File: src/rtl/seq_pkg.sv
// Constants shared by the word serializer and the downstream 1011 detector.
// The detector state encodings live here so benches can reuse them.
package seq_pkg;

  localparam int   DEF_WIDTH    = 8;
  localparam logic DEF_IDLE_BIT = 1'b0;

  typedef enum logic [2:0] {
    IDLE     = 3'd0,
    SEQ_1    = 3'd1,
    SEQ_10   = 3'd2,
    SEQ_101  = 3'd3,
    SEQ_1011 = 3'd4
  } det_state_e;

endpackage

File: src/rtl/ser_shift_reg.sv
// Output shifter: holds the word being sent, counts remaining bits and
// presents the current bit (or the idle fill) from registers.
module ser_shift_reg #(
  parameter int   WIDTH     = 8,
  parameter bit   MSB_FIRST = 1'b1,
  parameter logic IDLE_BIT  = 1'b0
) (
  input  logic                   clk,
  input  logic                   reset,
  input  logic                   load_i,
  input  logic [WIDTH-1:0]       load_data_i,
  output logic [$clog2(WIDTH):0] cnt_o,
  output logic                   ser_bit_o,
  output logic                   ser_valid_o
);

  localparam int CW = $clog2(WIDTH) + 1;

  logic [WIDTH-1:0] sr_q, sr_d;
  logic [CW-1:0]    cnt_q, cnt_d;
  logic             ser_bit_q, ser_bit_d;
  logic             ser_valid_q;

  always_comb begin
    sr_d      = sr_q;
    cnt_d     = cnt_q;
    ser_bit_d = IDLE_BIT;
    if (load_i) begin
      sr_d  = load_data_i;
      cnt_d = CW'(WIDTH);
    end else if (cnt_q != '0) begin
      sr_d  = MSB_FIRST ? {sr_q[WIDTH-2:0], 1'b0} : {1'b0, sr_q[WIDTH-1:1]};
      cnt_d = cnt_q - CW'(1);
    end
    // Output bit is chosen from next state so it can be registered.
    if (cnt_d != '0) begin
      ser_bit_d = MSB_FIRST ? sr_d[WIDTH-1] : sr_d[0];
    end
  end

  always_ff @(posedge clk) begin
    sr_q <= sr_d;
    if (reset) begin
      cnt_q       <= '0;
      ser_bit_q   <= IDLE_BIT;
      ser_valid_q <= 1'b0;
    end else begin
      cnt_q       <= cnt_d;
      ser_bit_q   <= ser_bit_d;
      ser_valid_q <= (cnt_d != '0);
    end
  end

  assign cnt_o       = cnt_q;
  assign ser_bit_o   = ser_bit_q;
  assign ser_valid_o = ser_valid_q;

endmodule

File: src/rtl/seq_bit_serializer.sv
// Word-to-bit serializer: one-word holding buffer behind a valid/ready
// handshake, feeding a shifter that reloads on its last bit for gap-free output.
module seq_bit_serializer
  import seq_pkg::*;
#(
  parameter int   WIDTH     = DEF_WIDTH,
  parameter bit   MSB_FIRST = 1'b1,
  parameter logic IDLE_BIT  = DEF_IDLE_BIT
) (
  input  logic             clk,
  input  logic             reset,
  input  logic [WIDTH-1:0] in_data,
  input  logic             in_valid,
  output logic             in_ready,
  output logic             ser_bit,
  output logic             ser_valid,
  output logic             busy
);

  localparam int CW = $clog2(WIDTH) + 1;

  logic [WIDTH-1:0] hold_q, hold_d;
  logic             hold_full_q, hold_full_d;
  logic [CW-1:0]    cnt;
  logic             accept;
  logic             load;

  assign in_ready = !hold_full_q && !reset;
  assign accept   = in_valid && in_ready;
  // Reloading while the last bit is still on the line keeps the stream gap-free.
  assign load     = hold_full_q && ((cnt == CW'(0)) || (cnt == CW'(1)));

  always_comb begin
    hold_d      = hold_q;
    hold_full_d = hold_full_q;
    if (load) begin
      hold_full_d = 1'b0;
    end
    if (accept) begin
      hold_d      = in_data;
      hold_full_d = 1'b1;
    end
  end

  always_ff @(posedge clk) begin
    hold_q <= hold_d;
    if (reset) begin
      hold_full_q <= 1'b0;
    end else begin
      hold_full_q <= hold_full_d;
    end
  end

  ser_shift_reg #(
    .WIDTH    (WIDTH),
    .MSB_FIRST(MSB_FIRST),
    .IDLE_BIT (IDLE_BIT)
  ) u_shift (
    .clk        (clk),
    .reset      (reset),
    .load_i     (load && !reset),
    .load_data_i(hold_q),
    .cnt_o      (cnt),
    .ser_bit_o  (ser_bit),
    .ser_valid_o(ser_valid)
  );

  assign busy = hold_full_q || (cnt != '0);

endmodule
File: config.mk
export PLATFORM = asap7
export DESIGN_NAME = seq_bit_serializer
export DESIGN_NICKNAME = d
export VERILOG_FILES = /design/src/rtl/seq_pkg.sv /design/src/rtl/ser_shift_reg.sv /design/src/rtl/seq_bit_serializer.sv
export SDC_FILE = /design/constraint.sdc
export NUM_CORES = 1
export LEC_CHECK = 0
export BUFFER_PORTS_ARGS = -buffer_cell BUFx4_ASAP7_75t_R
export CAP_MARGIN = 10
export CORE_MARGIN = 1.2
export CORE_UTILIZATION = 50
export CORNER = TC
export DETAILED_ROUTE_END_ITERATION = 8
export PLACE_DENSITY = 0.75
export SLEW_MARGIN = 20
export SYNTH_ARGS = -nofsm -noshare
export SYNTH_HDL_FRONTEND = slang
export SYNTH_HIERARCHICAL = 1
export SYNTH_MINIMUM_KEEP_SIZE = 0
export SYNTH_SLANG_ARGS = --single-unit
File: constraint.sdc
# times in ps, capacitances in fF
create_clock -name clk -period 260 [get_ports clk]
set_input_delay 39 -clock clk [delete_from_list [all_inputs] [get_ports clk]]
set_output_delay 39 -clock clk [all_outputs]
set_load 5 [all_outputs]
* After elaboration in Yosys (flattened, before gate mapping)
Cells that the tools add are included.
** Operators by class
- Add/subtract/negate cells :: 1
- Equal/unequal tests :: 1
- Muxes and demuxes :: 6
- Bitwise logic cells :: 1
- Reductions and logical operators :: 14
** Operator list (count)
- $mux 8 :: 2
- $mux 4 :: 2
- $reduce_bool 4->1 :: 2
- $eq 4x1->1 const B :: 1
- $logic_and 1x1->1 :: 4
- $logic_not 4->1 :: 1
- $reduce_bool 2->1 :: 2
- $sub 4x1->4 const B :: 1
- $logic_not 1->1 :: 2
- $logic_or 1x1->1 :: 2
- $mux 1 :: 2
- $reduce_or 2->1 :: 1
- $not 1->1 :: 1
** Word-level totals
- Bits in registers :: 23
- Output and inout port bits :: 4
- Logic and storage cells :: 30

* Logic depth before layout (Yosys ltp)
Gate-level depths: netlist (run 1).
- Word-level depth :: 8
- Mapped depth :: 7
- Depth with buffers taken out :: 6

* Modules after synthesis
Netlist (run 1), hierarchy kept.
** By module, submodules not included
- ser_shift_reg :: times used 1, cells an instance 57, area an instance 8.369 um^2, seq. area each 4.082 um^2
- seq_bit_serializer :: times used 1, cells an instance 45, area an instance 5.788 um^2, seq. area each 2.624 um^2

* Worst setup path after synthesis (run 1)
Ideal clock, no wire load.
- Path type :: register to register
- Start :: register u_shift.cnt_q[3], in the netlist u_shift/cnt_o[3]
- End :: register u_shift.ser_bit_q, in the netlist u_shift/ser_bit_o
- Arrival time :: 242.2 ps
- Setup slack :: -1.9 ps
- Stages on the path, launching flop included :: 7
- Period minus slack after synthesis :: 261.9 ps
- Path through :: DFFHQNx1 -> INVx1 -> OR5x1 -> INVx1 -> BUFx2 -> AND2x2 -> OA31x2
** Between the ends
- Word-level cells in the longest chain between the ends :: 8
- Elaborated cells on any way between the ends :: 14
- Those cells by class :: add/sub (1); eq/ne (1); mux (4); bitwise (1); reduce/logical (7)
** Ends and longest elaborated chain
- start: declaration :: line ser_shift_reg.sv:20 : logic [CW-1:0] cnt_q, cnt_d;
- start signal: assignment :: line ser_shift_reg.sv:48 : cnt_q <= cnt_d;
- parallel branches: the longest is 8 deep, another holds $sub 4x1->4
- end signal: assignment :: line ser_shift_reg.sv:49 : ser_bit_q <= ser_bit_d;
- end: declaration :: line ser_shift_reg.sv:21 : logic ser_bit_q, ser_bit_d;
Parallel ways; which one is timed is not known. The select of a mux whose other input is x is not followed.
A chain may end at the register's enable or synchronous reset.

* Worst setup path in the final report (run 1)
- Start :: register u_shift.cnt_q[0], in the netlist u_shift/cnt_o[0]
- End :: output port busy
** Between the ends
- Word-level cells in the longest chain between the ends :: 2
** Ends and longest elaborated chain
- $reduce_bool 4->1 :: line seq_bit_serializer.sv:68 : assign busy = hold_full_q || (cnt != '0);
- $logic_or 1x1->1 :: line seq_bit_serializer.sv:68
- end: declaration :: line seq_bit_serializer.sv:17 : output logic busy
No other way between the ends.

==> results.md, run 1 <==
Synth:
- The share of the Yosys chip area taken by registers is 0.474.
- In this run, synthesis produced a sequential element count of 23.
- The average instance in the mapped netlist occupies 0.139 µm².
- For this run, the number of Yosys warnings is 33.
- The async set-reset flop share out of synthesis is 0.
- When the netlist entered floorplanning its net count stood at 113.
- The netlist uses 26 different library cells.
- In the synthesized netlist the dominant register cell turns out to be DFFHQNx1.
- The synthesized cell area is 14.2 µm².
- In the synthesized netlist, the number of instances is 102.

Power and ir drop:
- The post-layout total power is 0.403 mW.
- The worst-case IR drop observed on VDD is 8300 µV.
- Dividing total power by cell area gives a power density of 23400 nW/µm².
- The switching part of the total is 0.315.
- The internal portion of the total power is 0.276 mW.
- Summed over all cells, the static leakage comes to about 15 nW.
- The power share of the clock group is 0.147.
- Of the total power, combinational logic draws 0.420.
- The power share of the sequential group is 0.432.
- The switching power total is 0.127 mW.

STA:
- The number of endpoints with negative hold slack in the final report is 0.
- At the pin with the least slew margin, the transition time is 61.5 ps.
- The worst clock skew is ~4.0 ps.
- Measured against its own limit, the worst slew margin works out to 0.808.
- The final count of negative-setup-slack endpoints is 0.
- Timing would allow up to 4020 MHz.
- Once routing completed, OpenROAD measured the worst setup slack at 11.0 ps.
- The number of pins exceeding their max-slew limit in the final report is 0.
- Setup repair after global routing left no endpoint under its margin.
- After routing, the total negative slack on setup checks comes to 0 ps.
- The routed design could run at a clock period as short as 249 ps.
- The final critical-path share of the clock period is 0.958.

Placement:
- The worst slack at placement is 17.2 ps.
- The number of buffers inserted by port buffering is 14.
- The wire-length estimate of the detail-placed layout is 169 µm.
- In this run the cell area measured after placement is ~17 µm².
- The final weighted congestion in routability-driven placement is roughly 0.48.

Layout:
- Of the cells placed in the final design, the portion with a size suffix greater than 1 is 0.484.
- Compared with the post-synthesis result, the final layout area differs by 21.8%.
- 0 antenna diodes ended up in the layout.
- The net total in the final layout is 134.
- The summed area of non-filler cells in the final layout is 17.2 µm².
- Fill cells in the final layout number 147.
- Leaving out fill and tap cells, the most frequent cell in the layout is INVx1.
- The top cell types in the final layout, fill and taps aside, are INVx1 (27), DFFHQNx1 (23), BUFx4 (13).

Routing:
- The count of antenna-violating nets left after detailed routing is 0.
- Dividing the detail-routed via count by the number of cells gives 5.68.
- The detailed-routing iteration count for the pre-antenna-repair pass is 2.
- For this run, design rule violations remaining after detail routing come to 0.
- The iteration-0 DRC count of the detailed router is 28.
- The total length of routed wires is 222 µm.
- The total via count after detailed routing is 909.
- Dividing the detail-routed wire length by the instance count gives 1.39 µm.

Run:
- Max-cap violations in this run came to 0.

Clocking:
- TritonCTS built the clock tree.
- The clock slew seen by the registers of the worst setup and hold paths is 38 ps.
- Clock latency on the worst-skew pair, taken at its later pin, is 48 ps.
- The cell chosen for the clock root is BUFx2.
- The clock sink count is 23.
- The number of buffers between clock root and the deepest sink is 2.
- The H-tree depth is 1.
- The number of clock buffers added by TritonCTS is 3.

Setup path:
- The endpoint class of the critical path is an output pin.
- The largest driver fanout on the critical path is 5.
- The setup slack of the most critical reg-to-reg path is 13 ps.
- The required time of the critical path is 221 ps.
- The arrival time reported for the critical path endpoint is 210 ps.
- The critical path class is register to output pin.
- STA classifies the critical path startpoint as a register.
- The number of cells on the worst reg-to-reg path is 6.

Global routing:
- The global-route M3 utilization is 0.0897.
- The global routing stage identified its most utilized layer as M2.
- The global routing usage on M4 is 0.0301.
- Across every metal layer, demand over resource in global routing totals 0.0489.
- The global-route wire length before repair is 373 µm.
- Global routing finished with a remaining overflow of 0.
- Entering global routing, the biggest net connects 14 pins.
- In the global route stage, M2 resource usage came out at 0.105.
- The number of global-route vias before repair is 862.

Die:
- The floorplan has 19 rows.
- The die is 7.72 µm tall.
- The die is 7.72 µm wide.
- The die area is 59.6 µm².
- After floorplanning, the core was sized to cover 26.9 µm².
- The I/O pin count is 15.
- The effective utilization at floorplan is 0.527.

Worst hold path:
- In this run the worst hold path is classified as input port to register.
- Along the worst hold path, the cell count comes to 3.

Run status:
- The run finished with clean final reports.
## per-stage QoR
step	hold slack [ps]	instances	utilization
final	24.8	160	0.642
after global routing	22.4	160	0.642
after CTS	23.2	161	0.646
after detailed placement	64.7	156	0.625
after global placement	64.4	156	0.625
after floorplan	54.1	102	-
## power by group through the flow
stage / Sequential, mW / Clock, mW / Combinational, mW
2_1_floorplan: 0.179 / 0 / 0.136
3_3_place_gp: 0.179 / 0 / 0.165
3_5_place_dp: 0.179 / 0 / 0.166
4_1_cts: 0.174 / 0.0599 / 0.169
5_1_grt: 0.176 / 0.0629 / 0.177
6_report: 0.174 / 0.0593 / 0.169
## logic make-up (layout without fill, tap and decap cells)
group                  Yosys count  in the layout  share of synthesized area
buffers and inverters           32             52                      0.119
AND/OR/NAND/NOR                 25             25                      0.192
flip-flops                      23             23                      0.474
AO/OA/AOI/OAI                   21             21                      0.204
XOR/XNOR                         1              1                     0.0113
## worst paths after layout
path	endpoint	from
max	busy	u_shift/cnt_o[0]
min	u_shift/cnt_o[2]	reset
max reg2reg	u_shift/sr_q[6]	u_shift/cnt_o[2]
min reg2reg	u_shift/sr_q[0]	u_shift/sr_q[0]
## cells in the mapped netlist, types with 2 or more instances
cell type,instances,share of area
AO21x2,8,0.058
BUFx6f,2,0.021
OR5x1,2,0.016
INVx1,27,0.083
AO222x2,6,0.074
AND3x1,2,0.012
OA211x2,2,0.016
DFFHQNx1,23,0.47
OA31x2,2,0.031
AND4x2,9,0.074
AND2x2,3,0.019
BUFx2,2,0.010
## worst max-delay path: stages, from the launching register on
cell,delay [ps]
DFFHQNx1,74
INVx1,13
OR5x1,50
BUFx6f,23
## flip-flops by register name, indices dropped and copies added (netlist names)
register	cells
hold_full_q	1
u_shift/ser_bit_o	1
u_shift/sr_q	8
hold_q	8
u_shift/ser_valid_o	1
u_shift/cnt_o	4
## final cells by class
cell class                      count  area, µm²  area share
Sequential cell                    23       6.71       0.389
Multi-Input combinational cell     47       5.76       0.334
Timing Repair Buffer               20       2.00       0.116
Inverter                           28       1.25      0.0727
Tap cell                           38       1.11      0.0642
Clock buffer                        4      0.423      0.0245
## timing repair
action                     CTS  global route
pin swaps                    0             1
setup endpoints to repair    1             2
cloned                       0             0
hold buffers                 0             0
resized for setup            2             1
setup buffers                1             0
## routing by layer
metal | vias to the layer above | routed length (µm)
M6 | 0 | 0
M2 | 462 | 93
M5 | 0 | 6
M7 | - | 0
M3 | 46 | 101
M4 | 8 | 21
M1 | 393 | -
No activity file was read; power rests on OpenSTA's default activity.
==> run 2: changes to the inputs <==
PLACE_DENSITY = 0.72   (was 0.75)
clock period = 310 ps   (was 260 ps; I/O delays follow)
==> run 2 against run 1 <==
  * Die area unchanged
  * Worst setup slack improved by 23 ps
  * Core utilization decreased by 0.81 points
  * Sequential power decreased by 16%
  * Global-route usage about the same
  * Critical path depth increased by 1
  * Non-clock buffer count decreased by 2
  * Design area decreased by 1.3%
  * Combinational power decreased by 20%
  * Final cell count decreased by 1.3%
  * Count of clock-buffer cells in the layout unchanged
  * Clock power decreased by 15%
  * Highest routed layer unchanged
==> results.md, run 2 (synthesis gave the netlist of run 1 again) <==
Setup path:
- The nature of the critical path startpoint is a register (unchanged).
- The required time of the critical path is 264 ps (was 221 ps).
- Chain of cells forming the critical path: BUFx3, INVx1, OR5x1, BUFx4 (was INVx1, OR5x1, BUFx6f).
- The end of the worst register-to-register path is u_shift/ser_bit_o (was u_shift/sr_q[6]).
- The reg-to-reg startpoint is u_shift/cnt_o[1] (was u_shift/cnt_o[2]).
- The arrival time reported for the critical path endpoint is 229 ps (was 210 ps).
- The cell with the biggest individual delay on the critical path is DFFHQNx1 (unchanged).
- The number of buffers and inverters on the critical path came to 3 (was 2).
- The number of cell instances on the worst register-to-register path is 6 (unchanged).
- The category of cells accounting for the largest share of critical-path delay is buffers and inverters (was flip-flops).
- The critical path class was register to output pin (unchanged).
- The endpoint class of the critical path is an output pin (unchanged).
- The peak per-stage delay on the critical path is 60 ps (was 74 ps).
- The largest driver fanout on the critical path is 11 (was 5).
- The setup slack of the most critical reg-to-reg path was 46 ps (was 13 ps).

Worst hold path:
- The worst hold path depth was 3 (unchanged).
- The end point of the most critical hold path is hold_q[5] (was u_shift/cnt_o[2]).
- The kind of path behind the tightest hold check is input port to register (unchanged).
- The critical hold path startpoint is in_data[5] (was reset).

Routing:
- The total via count after detailed routing is 935 (was 909).
- The total length of routed wires is 221 µm (was 222 µm).
- The iteration-0 DRC count of the detailed router is 29 (was 28).
- The average detailed-routed wire length per instance is 1.40 µm (was 1.39 µm).
- The detailed-routing iteration count for the pre-antenna-repair pass was 3 (was 2).
- The number of vias per cell was 5.92 (was 5.68).
- The final routed DRC violation total is 0 (unchanged).
- The count of antenna-violating nets left after detailed routing came to 0 (unchanged).

Layout:
- Top library cells by usage in the layout, fill and taps aside: INVx1 (27), DFFHQNx1 (23), BUFx4 (14) (was INVx1 (27), DFFHQNx1 (23), BUFx4 (13)).
- The leading cell type in the layout, fill and taps excluded is INVx1 (unchanged).
- The filler cell count came to 151 (was 147).
- The net total in the final layout is 132 (was 134).
- The count of inserted antenna diode cells is 0 (unchanged).
- The signed area change from the synthesized netlist to the final layout is 20.3% (was 21.8%).
- The layout cell share with drive strength beyond 1 was 0.475 (was 0.484).

Clocking:
- The CTS tree is built (unchanged).
- The number of hold-repair buffers added at the cts stage is 0 (unchanged).
- The cell chosen for the clock root was BUFx2 (unchanged).
- The number of buffers between clock root and the deepest sink is 2 (unchanged).
- The clock latency on the worst-skew pair was 50 ps (was 48 ps).
- The number of gates given a new drive strength after cts is 0 (was 2).
- The clock slew seen by the registers of the worst setup and hold paths was 42 ps (was 38 ps).
- The H-tree depth is 1 (unchanged).
- The number of setup buffers added after CTS is 0 (was 1).
- The CTS buffer count is 3 (unchanged).
- The clock sink count is 23 (unchanged).

Global routing:
- The maximum number of pins on one net before global-route repair was 14 (unchanged).
- The total congestion overflow is 0 (unchanged).
- The number of global-route vias before repair came to 897 (was 862).
- The global-route wire length before repair is 372 µm (was 373 µm).
- The total track usage is 0.0489 (about the same).

Power and ir drop:
- The static leakage is 14.3 nW (was 14.7 nW).
- The total internal power came to 0.227 mW (was 0.276 mW).
- The switching part of the total is 0.316 (was 0.315).
- The power share of the clock group is 0.151 (was 0.147).
- The relative contribution of combinational cells to total power is 0.407 (was 0.420).
- The switching power total was 0.105 mW (was 0.127 mW).
- The power share of the sequential group came to 0.441 (was 0.432).
- The power per unit of standard cell area was 19500 nW/µm² (was 23400 nW/µm²).
- The worst-case vdd ir drop came to 6800 µV (was 8300 µV).

Placement:
- The final weighted congestion in routability-driven placement came to 0.453 (was 0.479).
- The worst slack at placement is 44.5 ps (was 17.2 ps).
- The number of buffers inserted by port buffering came to 14 (unchanged).
- The HPWL reported at the end of detailed placement is 171 µm (was 169 µm).

STA:
- The total negative slack for setup checks came to 0 ps (unchanged).
- The final count of negative-setup-slack endpoints was 0 (unchanged).
- In the finished design, the share of the clock period the worst path needs comes to 0.890.
- The number of pins exceeding their max-slew limit in the final report came to 0 (unchanged).
- The pin slew with the least headroom to its limit is 64.6 ps (was 61.5 ps).
- The minimum period implied by the final worst setup slack is 276 ps.
- The relative slew slack is 0.798 (was 0.808).
- The post-route worst hold slack is 33.2 ps (was 24.8 ps).
- RSZ-0062 raised after global routing: false (unchanged).
- The worst clock skew is 6.22 ps (was 3.98 ps).
- The number of endpoints with negative hold slack in the final report was 0 (unchanged).
- Static timing analysis puts the maximum clock frequency at 3630 MHz.
- The worst path setup slack after routing is 34.2 ps (was 11.0 ps).

Die:
- The row count is 19 (unchanged).
- The I/O pin count is 15 (unchanged).
- The die span in y is 7.72 µm (unchanged).
- The width of the die is 7.72 µm (unchanged).
- The effective utilization at floorplan is 0.527 (unchanged).
- The die area was 59.6 µm² (unchanged).
- The placeable core region is 26.9 µm² (unchanged).

Run:
- The number of violations of the max-capacitance limit came to 0 (unchanged).

Run status:
- Run status: finished, final reports clean (unchanged).
## run 2: per-stage QoR
stage	utilization	power (mW)	cell area (µm²)	cells
floorplan	-	0.264	14.2	102
global placement	0.618	0.285	16.6	154
detailed placement	0.618	0.286	16.6	154
CTS	0.634	0.334	17.0	158
global route	0.634	0.344	17.0	158
finish	0.634	0.332	17.0	158
## run 2: worst max path at each step
stage          cells past startpoint              from  slack [ps]                end
6_report                           4       hold_full_q          34               busy
5_1_grt                            4       hold_full_q          21               busy
4_1_cts                            4       hold_full_q          31               busy
3_5_place_dp                       6  u_shift/cnt_o[1]          45  u_shift/ser_bit_o
3_3_place_gp                       6  u_shift/cnt_o[1]          49  u_shift/ser_bit_o
2_1_floorplan                      6  u_shift/cnt_o[3]          48  u_shift/ser_bit_o
## run 2: final cells by class
cell class | instances | area (µm²) | area share
repair buffers | 18 | 1.78 | 0.104
multi-input cells | 47 | 5.76 | 0.338
flip-flops and latches | 23 | 6.71 | 0.394
clock buffers | 4 | 0.423 | 0.0248
inverters | 28 | 1.25 | 0.0736
well taps | 38 | 1.11 | 0.0651
## run 2: worst reg2reg max path, stage delays in order, from the launching register on
cell	delay, ps
DFFHQNx1	70
INVx1	24
OR5x1	50
INVx1	27
BUFx3	34
AND2x2	25
OA31x2	28
## run 2: power groups by stage
| stage | sequential (mW) | combinational [mW] | clock (mW) |
|---|---|---|---|
| 4_1_cts | 0.146 | 0.136 | 0.0513 |
| 3_5_place_dp | 0.151 | 0.135 | 0 |
| 5_1_grt | 0.148 | 0.142 | 0.0540 |
| 2_1_floorplan | 0.150 | 0.114 | 0 |
| 3_3_place_gp | 0.151 | 0.134 | 0 |
| 6_report | 0.146 | 0.135 | 0.0502 |
## run 2: per-layer routing
metal	vias up	global-route usage	wire length [µm]
M7	-	0	0
M6	0	0	0
M5	0	0.0287	10
M4	12	0.0133	14
M3	48	0.0871	102
M2	486	0.112	94
M1	389	-	-
==> run 3: changes to the inputs <==
CORE_UTILIZATION = 60   (was 50)
PLACE_DENSITY = 0.84   (was 0.72)
==> run 3 against run 2 <==
  * Wire length shrank 7.2%
  * Sequential share of layout area rose by 0.48 points
  * Count of clock-buffer cells in the layout is the same
  * Total power shrank 0.32%
  * Core utilization grew 13 points
  * Critical path type unchanged
  * Critical endpoint unchanged
  * Largest cell class unchanged
  * Largest power group unchanged
==> results.md, run 3 (synthesis gave the netlist of run 1 again) <==
Run status:
- Run status: finished, final reports clean (unchanged).

Worst hold path:
- The critical hold path startpoint is reset (was in_data[5]).
- The kind of path behind the tightest hold check is input port to register (unchanged).

Power and ir drop:
- The power per unit of standard cell area came to 19600 nW/µm² (was 19500 nW/µm²).
- The static leakage is 14.2 nW (was 14.3 nW).
- The worst-case vdd ir drop is 9630 µV (was 6800 µV).

Global routing:
- The maximum number of pins on one net before global-route repair is 14 (unchanged).
- The number of global-route vias before repair was 798 (was 897).
- The total congestion overflow was 0 (unchanged).
- The global-route wire length before repair is 344 µm (was 372 µm).
- The total track usage is 0.0522 (was 0.0489).

Routing:
- The final routed DRC violation total was 0 (unchanged).
- The count of antenna-violating nets left after detailed routing is 0 (unchanged).
- The total length of routed M3 wires is 86 µm (was 102 µm).
- The detailed-routing iteration count for the pre-antenna-repair pass is 4 (was 3).
- The wire length on M4 is 29 µm (was 14 µm).
- The average detailed-routed wire length per instance is 1.34 µm (was 1.40 µm).
- The total routed wire length on the M2 layer was 83 µm (was 94 µm).
- The total via count after detailed routing is 912 (was 935).
- The number of vias per cell is 5.96 (was 5.92).
- The total length of routed wires is 205 µm (was 221 µm).
- The iteration-0 DRC count of the detailed router was 22 (was 29).

Die:
- The I/O pin count is 15 (unchanged).
- The row count was 17 (was 19).
- The placeable core region is 22.1 µm² (was 26.9 µm²).
- The effective utilization at floorplan is 0.642 (was 0.527).
- The die area is 52.7 µm² (was 59.6 µm²).
- The width of the die is 7.26 µm (was 7.72 µm).
- The die span in y was 7.26 µm (was 7.72 µm).

STA:
- The worst clock skew came to 4.73 ps (was 6.22 ps).
- RSZ-0062 raised after global routing: false (unchanged).
- The final count of negative-setup-slack endpoints is 0 (unchanged).
- The number of endpoints with negative hold slack in the final report is 0 (unchanged).
- The highest clock rate is 3610 MHz (was 3630 MHz).
- The minimum period implied by the final worst setup slack is 277 ps (was 276 ps).
- The worst path setup slack after routing is 33.1 ps (was 34.2 ps).
- The relative slew slack came to 0.807 (was 0.798).
- The total negative slack for setup checks is 0 ps (unchanged).
- The pin slew with the least headroom to its limit came to 61.7 ps (was 64.6 ps).
- The final critical-path share of the clock period was 0.893 (was 0.890).
- The number of pins exceeding their max-slew limit in the final report is 0 (unchanged).

Setup path:
- The capturing element of the worst setup path is busy (unchanged).
- The end of the worst register-to-register path is u_shift/sr_q[6] (was u_shift/ser_bit_o).
- The nature of the critical path startpoint is a register (unchanged).
- The reg-to-reg startpoint is u_shift/cnt_o[3] (was u_shift/cnt_o[1]).
- The setup slack of the most critical reg-to-reg path was 34 ps (was 46 ps).
- The number of cell instances on the worst register-to-register path was 6 (unchanged).
- The arrival time reported for the critical path endpoint was 230 ps (was 229 ps).
- The source of the critical timing path is hold_full_q (unchanged).
- The endpoint class of the critical path is an output pin (unchanged).
- The required time of the critical path was 264 ps (about the same).
- The largest driver fanout on the critical path came to 11 (unchanged).
- The critical path class is register to output pin (unchanged).

Layout:
- The filler cell count was 112 (was 151).
- Top library cells by usage in the layout, fill and taps aside: INVx1 (27), DFFHQNx1 (23), BUFx4 (14) (unchanged).
- The fraction of the core area covered by cells at the end of the flow is 0.763 (was 0.634).
- The signed area change from the synthesized netlist to the final layout is 18.8% (was 20.3%).
- The leading cell type in the layout, fill and taps excluded was INVx1 (unchanged).
- The net total in the final layout is 131 (was 132).
- The count of inserted antenna diode cells is 0 (unchanged).
- The summed area of non-filler cells in the final layout was 16.8 µm² (was 17.0 µm²).
- The layout cell share with drive strength beyond 1 is 0.471 (was 0.475).

Placement:
- The final weighted congestion in routability-driven placement was 0.489 (was 0.453).
- The number of buffers inserted by port buffering is 14 (unchanged).
- The placed standard-cell area is 16.4 µm² (was 16.6 µm²).
- The HPWL reported at the end of detailed placement was 161 µm (was 171 µm).
- The worst slack at placement is 37.6 ps (was 44.5 ps).

Clocking:
- The CTS tree is built (unchanged).
- The CTS buffer count is 3 (unchanged).
- The number of gates given a new drive strength after cts is 0 (unchanged).
- The cell chosen for the clock root is BUFx2 (unchanged).
- The number of buffers between clock root and the deepest sink is 2 (unchanged).
- The clock latency on the worst-skew pair is 48 ps (was 50 ps).
- The clock slew seen by the registers of the worst setup and hold paths is 37 ps (was 42 ps).
- The clock sink count was 23 (unchanged).
- The number of hold-repair buffers added at the cts stage came to 0 (unchanged).
- The H-tree depth was 1 (unchanged).
- The number of setup buffers added after CTS is 0 (unchanged).

Run:
- The number of violations of the max-capacitance limit is 0 (unchanged).
==> run 3: cell count changes in the layout (fill, tap and decap cells not counted) <==
cell | before | now
BUFx3 | 4 | 3
==> run 3: final cells by class <==
class	count	area, µm²	share of cell area
flip-flops and latches	23	6.71	0.399
inverters	28	1.25	0.0745
repair buffers	17	1.69	0.101
clock buffers	4	0.423	0.0251
well taps	34	0.991	0.0589
multi-input cells	47	5.76	0.342
==> run 3: per-layer routing <==
metal  up-vias  share of wire  global-route usage
M6           0              0                   0
M7           -              0                   0
M3          51           0.42              0.0834
M4           8           0.14              0.0325
M5           0          0.029              0.0192
M1         387              -                   -
M2         466           0.40               0.124
==> run 3: report_power, final <==
part	switching [mW]	total, mW	internal, mW
sequential	0.0116	0.147	0.136
combinational	0.0665	0.134	0.0673
clock	0.0261	0.0496	0.0235
==> run 3: worst min path at each step <==
stage,depth (start not counted),end,slack (ps)
after global placement,2,u_shift/sr_q[0],64
after CTS,3,u_shift/cnt_o[2],32
final,3,u_shift/cnt_o[2],33
after floorplan,2,u_shift/cnt_o[2],62
after global routing,3,u_shift/cnt_o[2],31
after detailed placement,2,u_shift/sr_q[0],66
==> run 3: per-stage QoR <==
step / std cells / hold WS [ps] / power (mW)
floorplan: 102 / 61.6 / 0.264
global placement: 149 / 64.0 / 0.283
detailed placement: 149 / 65.5 / 0.285
CTS: 153 / 31.8 / 0.331
global route: 153 / 31.5 / 0.341
finish: 153 / 32.6 / 0.331
==> run 3: critical path, cell delays in order (launching register included) <==
cell      delay [ps]
DFFHQNx1          61
BUFx3             30
INVx1             17
OR5x1             40
BUFx4             33
